$ cat config.mk
export PLATFORM = ihp-sg13g2
export DESIGN_NAME = funct_generator_seq_ctrl_flat
export DESIGN_NICKNAME = d
export VERILOG_FILES = /design/src/rtl/funct_generator_seq_ctrl_if.sv /design/src/rtl/funct_generator_seq_ctrl.sv /design/src/flat_wrapper.sv
export SDC_FILE = /design/constraint.sdc
export NUM_CORES = 1
export LEC_CHECK = 0
export ABC_AREA = 0
export BUFFER_PORTS_ARGS = -buffer_cell sg13g2_buf_2
export CORE_MARGIN = 20
export CORE_UTILIZATION = 47
export CTS_BUF_LIST = sg13g2_buf_16
export CTS_CLUSTER_SIZE = 8
export DETAILED_ROUTE_END_ITERATION = 8
export GPL_TIMING_DRIVEN = 0
export PLACE_DENSITY = 0.67
export SETUP_SLACK_MARGIN = 0.4
export SYNTH_ARGS = -nofsm -noshare
export SYNTH_HDL_FRONTEND = slang
export SYNTH_SLANG_ARGS = --single-unit
$ cat constraint.sdc
create_clock -name clk -period 1.3 [get_ports clk]
set_input_delay 0.325 -clock clk [delete_from_list [all_inputs] [get_ports clk]]
set_output_delay 0.325 -clock clk [all_outputs]
set_load 0.005 [all_outputs]
$ cat src/rtl/funct_generator_seq_ctrl_if.sv
// Control/status bundle between the function generator sequencer and its driver.
// master drives requests and table writes, slave is the sequencer.
interface funct_generator_seq_ctrl_if #(
  parameter int SLOTS     = 4,
  parameter int CNT_WIDTH = 16
);
  localparam int AW = $clog2(SLOTS);

  logic                 start_i;
  logic                 stop_i;
  logic                 loop_i;
  logic                 fifo_full_i;
  logic                 cfg_we_i;
  logic [AW-1:0]        cfg_addr_i;
  logic [1:0]           cfg_sel_i;
  logic [CNT_WIDTH-1:0] cfg_dwell_i;
  logic [AW-1:0]        cfg_last_i;
  logic [1:0]           sel_o;
  logic                 enh_o;
  logic [AW-1:0]        slot_o;
  logic                 busy_o;
  logic                 done_o;
  logic                 cfg_err_o;

  modport master (
    output start_i, stop_i, loop_i, fifo_full_i, cfg_we_i,
           cfg_addr_i, cfg_sel_i, cfg_dwell_i, cfg_last_i,
    input  sel_o, enh_o, slot_o, busy_o, done_o, cfg_err_o
  );

  modport slave (
    input  start_i, stop_i, loop_i, fifo_full_i, cfg_we_i,
           cfg_addr_i, cfg_sel_i, cfg_dwell_i, cfg_last_i,
    output sel_o, enh_o, slot_o, busy_o, done_o, cfg_err_o
  );
endinterface

$ cat src/rtl/funct_generator_seq_ctrl.sv
// Steps the waveform mux through a (select, dwell) slot table, pausing on FIFO full.
// Define GEN_SEQ_LOOP_EN to let the latched loop_i wrap from the last slot back to slot 0.
module funct_generator_seq_ctrl #(
  parameter int SLOTS     = 4,
  parameter int CNT_WIDTH = 16
) (
  input logic                    clk,
  input logic                    rst_n,
  funct_generator_seq_ctrl_if.slave bus
);
  localparam int AW = $clog2(SLOTS);

  typedef enum logic [1:0] {IDLE, RUN, DONE} state_t;

  state_t               r_state;
  logic [1:0]           r_tbl_sel   [SLOTS];
  logic [CNT_WIDTH-1:0] r_tbl_dwell [SLOTS];
  logic [AW-1:0]        r_slot;
  logic [AW-1:0]        r_last;
  logic [CNT_WIDTH-1:0] r_cnt;
  logic [1:0]           r_sel;
  logic                 r_busy;
  logic                 r_done;
  logic                 r_err;

  logic                 w_start;
  logic                 w_wr_accept;
  logic                 w_loop_active;
  logic [AW-1:0]        w_next_slot;

  function automatic logic [CNT_WIDTH-1:0] f_dwell_eff(input logic [CNT_WIDTH-1:0] d);
    return (d == '0) ? CNT_WIDTH'(1) : d;
  endfunction

  assign w_start     = bus.start_i && !bus.stop_i;
  // A write racing an accepted start would change the program under the run, so it is refused.
  assign w_wr_accept = bus.cfg_we_i && (r_state == IDLE) && !w_start;
  assign w_next_slot = (r_slot < r_last) ? r_slot + AW'(1) : '0;

`ifdef GEN_SEQ_LOOP_EN
  logic r_loop;
  assign w_loop_active = r_loop;
`else
  logic w_unused_loop;
  assign w_loop_active = 1'b0;
  assign w_unused_loop = bus.loop_i;
`endif

  generate
    for (genvar gi = 0; gi < SLOTS; gi++) begin : g_slot
      always_ff @(posedge clk) begin
        if (!rst_n) begin
          r_tbl_sel[gi]   <= 2'd0;
          r_tbl_dwell[gi] <= CNT_WIDTH'(1);
        end else if (w_wr_accept && (bus.cfg_addr_i == AW'(gi))) begin
          r_tbl_sel[gi]   <= bus.cfg_sel_i;
          r_tbl_dwell[gi] <= bus.cfg_dwell_i;
        end
      end
    end
  endgenerate

  always_ff @(posedge clk) begin
    if (!rst_n) begin
      r_state <= IDLE;
      r_slot  <= '0;
      r_last  <= '0;
      r_cnt   <= '0;
      r_sel   <= 2'd0;
      r_busy  <= 1'b0;
      r_done  <= 1'b0;
      r_err   <= 1'b0;
`ifdef GEN_SEQ_LOOP_EN
      r_loop  <= 1'b0;
`endif
    end else begin
      r_done <= 1'b0;
      r_err  <= bus.cfg_we_i && !w_wr_accept;
      case (r_state)
        IDLE: begin
          if (w_start) begin
            r_state <= RUN;
            r_busy  <= 1'b1;
            r_slot  <= '0;
            r_sel   <= r_tbl_sel[0];
            r_cnt   <= f_dwell_eff(r_tbl_dwell[0]);
            r_last  <= bus.cfg_last_i;
`ifdef GEN_SEQ_LOOP_EN
            r_loop  <= bus.loop_i;
`endif
          end
        end
        RUN: begin
          if (bus.stop_i) begin
            r_state <= IDLE;
            r_busy  <= 1'b0;
            r_sel   <= 2'd0;
            r_slot  <= '0;
          end else if (!bus.fifo_full_i) begin
            // The counter only burns cycles the mux is actually enabled.
            if (r_cnt == CNT_WIDTH'(1)) begin
              if ((r_slot < r_last) || w_loop_active) begin
                r_slot <= w_next_slot;
                r_sel  <= r_tbl_sel[w_next_slot];
                r_cnt  <= f_dwell_eff(r_tbl_dwell[w_next_slot]);
              end else begin
                r_state <= DONE;
                r_busy  <= 1'b0;
                r_sel   <= 2'd0;
                r_slot  <= '0;
                r_done  <= 1'b1;
              end
            end else begin
              r_cnt <= r_cnt - CNT_WIDTH'(1);
            end
          end
        end
        DONE:    r_state <= IDLE;
        default: r_state <= IDLE;
      endcase
    end
  end

  assign bus.sel_o     = r_sel;
  assign bus.enh_o     = r_busy && !bus.fifo_full_i;
  assign bus.slot_o    = r_slot;
  assign bus.busy_o    = r_busy;
  assign bus.done_o    = r_done;
  assign bus.cfg_err_o = r_err;
endmodule

$ cat src/flat_wrapper.sv
// flat-port wrapper written by rule: the top's interface ports become plain ports
module funct_generator_seq_ctrl_flat 
#(
  parameter int SLOTS     = 4,
  parameter int CNT_WIDTH = 16
)
  (clk, rst_n, bus_start_i, bus_stop_i, bus_loop_i, bus_fifo_full_i, bus_cfg_we_i, bus_cfg_addr_i, bus_cfg_sel_i, bus_cfg_dwell_i, bus_cfg_last_i, bus_sel_o, bus_enh_o, bus_slot_o, bus_busy_o, bus_done_o, bus_cfg_err_o);
  funct_generator_seq_ctrl_if #(.SLOTS(SLOTS), .CNT_WIDTH(CNT_WIDTH)) bus_i ();
  input logic clk;
  input logic rst_n;
  input wire logic [$bits(bus_i.start_i)-1:0] bus_start_i;
  input wire logic [$bits(bus_i.stop_i)-1:0] bus_stop_i;
  input wire logic [$bits(bus_i.loop_i)-1:0] bus_loop_i;
  input wire logic [$bits(bus_i.fifo_full_i)-1:0] bus_fifo_full_i;
  input wire logic [$bits(bus_i.cfg_we_i)-1:0] bus_cfg_we_i;
  input wire logic [$bits(bus_i.cfg_addr_i)-1:0] bus_cfg_addr_i;
  input wire logic [$bits(bus_i.cfg_sel_i)-1:0] bus_cfg_sel_i;
  input wire logic [$bits(bus_i.cfg_dwell_i)-1:0] bus_cfg_dwell_i;
  input wire logic [$bits(bus_i.cfg_last_i)-1:0] bus_cfg_last_i;
  output wire logic [$bits(bus_i.sel_o)-1:0] bus_sel_o;
  output wire logic [$bits(bus_i.enh_o)-1:0] bus_enh_o;
  output wire logic [$bits(bus_i.slot_o)-1:0] bus_slot_o;
  output wire logic [$bits(bus_i.busy_o)-1:0] bus_busy_o;
  output wire logic [$bits(bus_i.done_o)-1:0] bus_done_o;
  output wire logic [$bits(bus_i.cfg_err_o)-1:0] bus_cfg_err_o;
  assign bus_i.start_i = bus_start_i;
  assign bus_i.stop_i = bus_stop_i;
  assign bus_i.loop_i = bus_loop_i;
  assign bus_i.fifo_full_i = bus_fifo_full_i;
  assign bus_i.cfg_we_i = bus_cfg_we_i;
  assign bus_i.cfg_addr_i = bus_cfg_addr_i;
  assign bus_i.cfg_sel_i = bus_cfg_sel_i;
  assign bus_i.cfg_dwell_i = bus_cfg_dwell_i;
  assign bus_i.cfg_last_i = bus_cfg_last_i;
  assign bus_sel_o = bus_i.sel_o;
  assign bus_enh_o = bus_i.enh_o;
  assign bus_slot_o = bus_i.slot_o;
  assign bus_busy_o = bus_i.busy_o;
  assign bus_done_o = bus_i.done_o;
  assign bus_cfg_err_o = bus_i.cfg_err_o;
  funct_generator_seq_ctrl #(.SLOTS(SLOTS), .CNT_WIDTH(CNT_WIDTH)) u_core (.clk(clk), .rst_n(rst_n), .bus(bus_i));
endmodule
==> qor.csv <==
metric;value;unit
finalInstanceArea;16300;sq um
fillers;921;
netlist_area;10700;sq um
firstDrtPassIters;4;
cts_max_path_buffers;2;
clock-root-buffer;buf_16;
drt.antenna.violating_nets;0;
hold_path.class;primary input to flop;
worstSkewPairLatency;230;ps
synthTopCellsByArea;dfrbpq_1, o21ai_1, nand2_1;
cellPowerDensity;502;nW/um^2
cts_buffers;17;
ys.flop_type;dfrbpq_1;
violations;fanout limit, setup timing;
start_kind;flop;
reg2regPathDepth;10;
grt_first_pass_wirelength;48.5;mm
wl_metal2;16.0;mm
cts.sinks;99;
grt_util_all_layers;0.121;
regToRegEndpoint;u_core.r_cnt[0];
fmax;0.582;GHz
drc;0;
ys_seq_elements;99;
core_area;22200;sq um
die_h;191;microns
wl_metal4;3.98;mm
worstHoldStart;bus_cfg_we_i;
wl_metal3;13.3;mm
die_width;191;microns
clk_pin_slew;30;ps
yosysSeqAreaShare;0.453;
n_tap_cell;0;
htree_levels;4;
post-route-period-util;1.32;
die_area;36500;sq um
grt_overflow;0;
initial_utilization;0.482;
pre_cts_slack;-895;ps
antenna_cells;0;
yosysUniqueCellTypes;37;
fin_crit;1720;ps
num_io_pins;37;
rrSetupSlack;-420;ps
cp.required;1410;ps
arrival;1830;ps
multi_input_area;5250;sq um
whs_path_depth;3;
layout.nets;1084;
grt_pass1_vias;6520;
hold_end;u_core.bus.cfg_err_o;
antenna_found_initial;0;
setup_viol;69;
finalClockSkew;15.4;ps
vias;6888;
seqCellArea;4870;sq um
status;finished with violations;
end_kind;flop;
maxCapViolCount;0;
tns;-6830;ps
wl;33.5;mm
ys_warn_count;1;
numPortBuffers;34;
holdWs;280;ps
cp_max_fo;6;
yosys.area.top_type;dfrbpq_1;
r2r_start;u_core.bus.slot_o[0];
grt_start_max_net_pins;17;
vias_per_cell;6.46;
tritoncts;built;
placed_cell_area;12400;sq um
gp_congestion;0.542;
leakage;0.542;uW
synth_top_cell_area_share;0.453;
maxSlewViolCount;0;
wl_per_cell;31.4;microns
drt-initial-drc-count;653;
area_growth;52.2;%
drive_gt1_frac;0.247;
power;8180;uW
hold_viol_final;0;
tightest_slew;386;ps
rows;39;
avgSynthCellArea;14.5;sq um
hpwl;22.6;mm
drv_fanout;1;
max_slew_margin;0.846;
vdd_drop_max;6.75;mV
rsz0062_at_grt;yes;
setup_slack;-418;ps
syn_inst;740;
setup.worst_path.class;flop to flop;
ctsHoldBuffers;0;
-- cell families after synthesis --
kind of cell | synth area share
multiplexers | 0.0119
buffers and inverters | 0.0821
other | 0.000678
flip-flops | 0.453
XOR/XNOR | 0.00271
AO/OA/AOI/OAI | 0.197
AND/OR/NAND/NOR | 0.253
-- critical path: stages, from the launching register on --
cell and delay, ps:
dfrbpq_2 190, buf_8 80, buf_16 80, buf_4 70, inv_1 80, o21ai_1 220, a221oi_1 230, a21o_1 150
nand4_1 170, nor4_2 180, a21o_1 160
-- report_power, final --
group	internal, uW	switching, uW
Combinational	454	517
Sequential	4240	59.2
Clock	1920	991
Total	6610	1570
-- layout make-up --
cell class                 instances  share of cell area
inverter                          43              0.0152
clock buffer                      17              0.0473
buffer                            62              0.0846
timing repair buffer             198               0.184
multi-input combinational        535               0.322
sequential                        99               0.299
tie                               99              0.0441
clock inverter                    13             0.00434
-- routing by layer --
layer / track usage / part of all wire / vias up
Metal5: 0.00115 / 0.0034 / -
Metal4: 0.0201 / 0.12 / 8
Metal3: 0.175 / 0.40 / 539
Metal2: 0.307 / 0.48 / 3166
Metal1: - / - / 3175
-- worst max-delay path by stage --
| stage | start | endpoint | slack [ps] | cells after the start |
|---|---|---|---|---|
| 4_1_cts | u_core.bus.slot_o[0] | u_core.r_cnt[0] | -240 | 12 |
| 2_1_floorplan | u_core.r_cnt[13] | u_core.bus.slot_o[1] | 50 | 9 |
| 6_report | u_core.bus.slot_o[0] | u_core.r_cnt[0] | -420 | 10 |
| 3_3_place_gp | u_core.bus.slot_o[1] | u_core.r_cnt[0] | -390 | 8 |
| 3_5_place_dp | u_core.bus.slot_o[0] | u_core.r_cnt[0] | -890 | 11 |
| 5_1_grt | u_core.bus.slot_o[0] | u_core.r_cnt[0] | -480 | 12 |
-- cell usage after synthesis (2+ instances only) --
master,n
buf_4,7
nor4_1,4
buf_8,4
and2_1,6
inv_1,42
nor2b_1,10
nor3_2,2
nand2b_1,19
nand2_1,93
mux2_1,7
and4_1,3
xor2_1,2
nand3_1,62
nand4_1,8
a22oi_1,7
buf_2,22
buf_1,28
dfrbpq_1,99
a221oi_1,9
a21o_1,18
nor4_2,4
or3_1,2
a21oi_1,38
nand3b_1,13
or2_1,9
o21ai_1,145
nor3_1,16
nor2_1,52
-- placed cells by master (no fill, tap or decap), drive strengths merged --
cell / n
buf: 277
o21ai: 145
tiehi: 99
dfrbpq: 99
nand2: 93
nand3: 62
inv: 56
nor2: 53
a21oi: 39
nand2b: 20
a21o: 18
nor3: 18
nand3b: 13
nor2b: 11
or2: 9
a221oi: 9
nand4: 8
nor4: 8
mux2: 7
a22oi: 7
and2: 6
and4: 3
xor2: 2
or3: 2
and3: 1
or4: 1
-- timing repair --
action | in CTS | in global routing
pin swaps | 62 | 27
gates cloned | 0 | 0
gates resized for setup | 220 | 29
setup buffers | 91 | 25
setup endpoints to repair | 100 | 102
-- state kept, by name, summed over array words and instances (netlist names) --
name                  cells
u_core.bus.busy_o         1
u_core.bus.cfg_err_o      1
u_core.bus.done_o         1
u_core.bus.sel_o          2
u_core.bus.slot_o         2
u_core.r_cnt             16
u_core.r_last             2
u_core.r_state            2
u_core.r_tbl_dwell       64
u_core.r_tbl_sel          8
-- per-stage QoR --
stage / utilization / instances
5_1_grt: 0.734 / 1066
2_1_floorplan: - / 838
6_report: 0.734 / 1066
3_5_place_dp: 0.560 / 920
3_3_place_gp: 0.544 / 872
4_1_cts: 0.719 / 1041
Note: power is estimated with default switching activity, not from simulation.
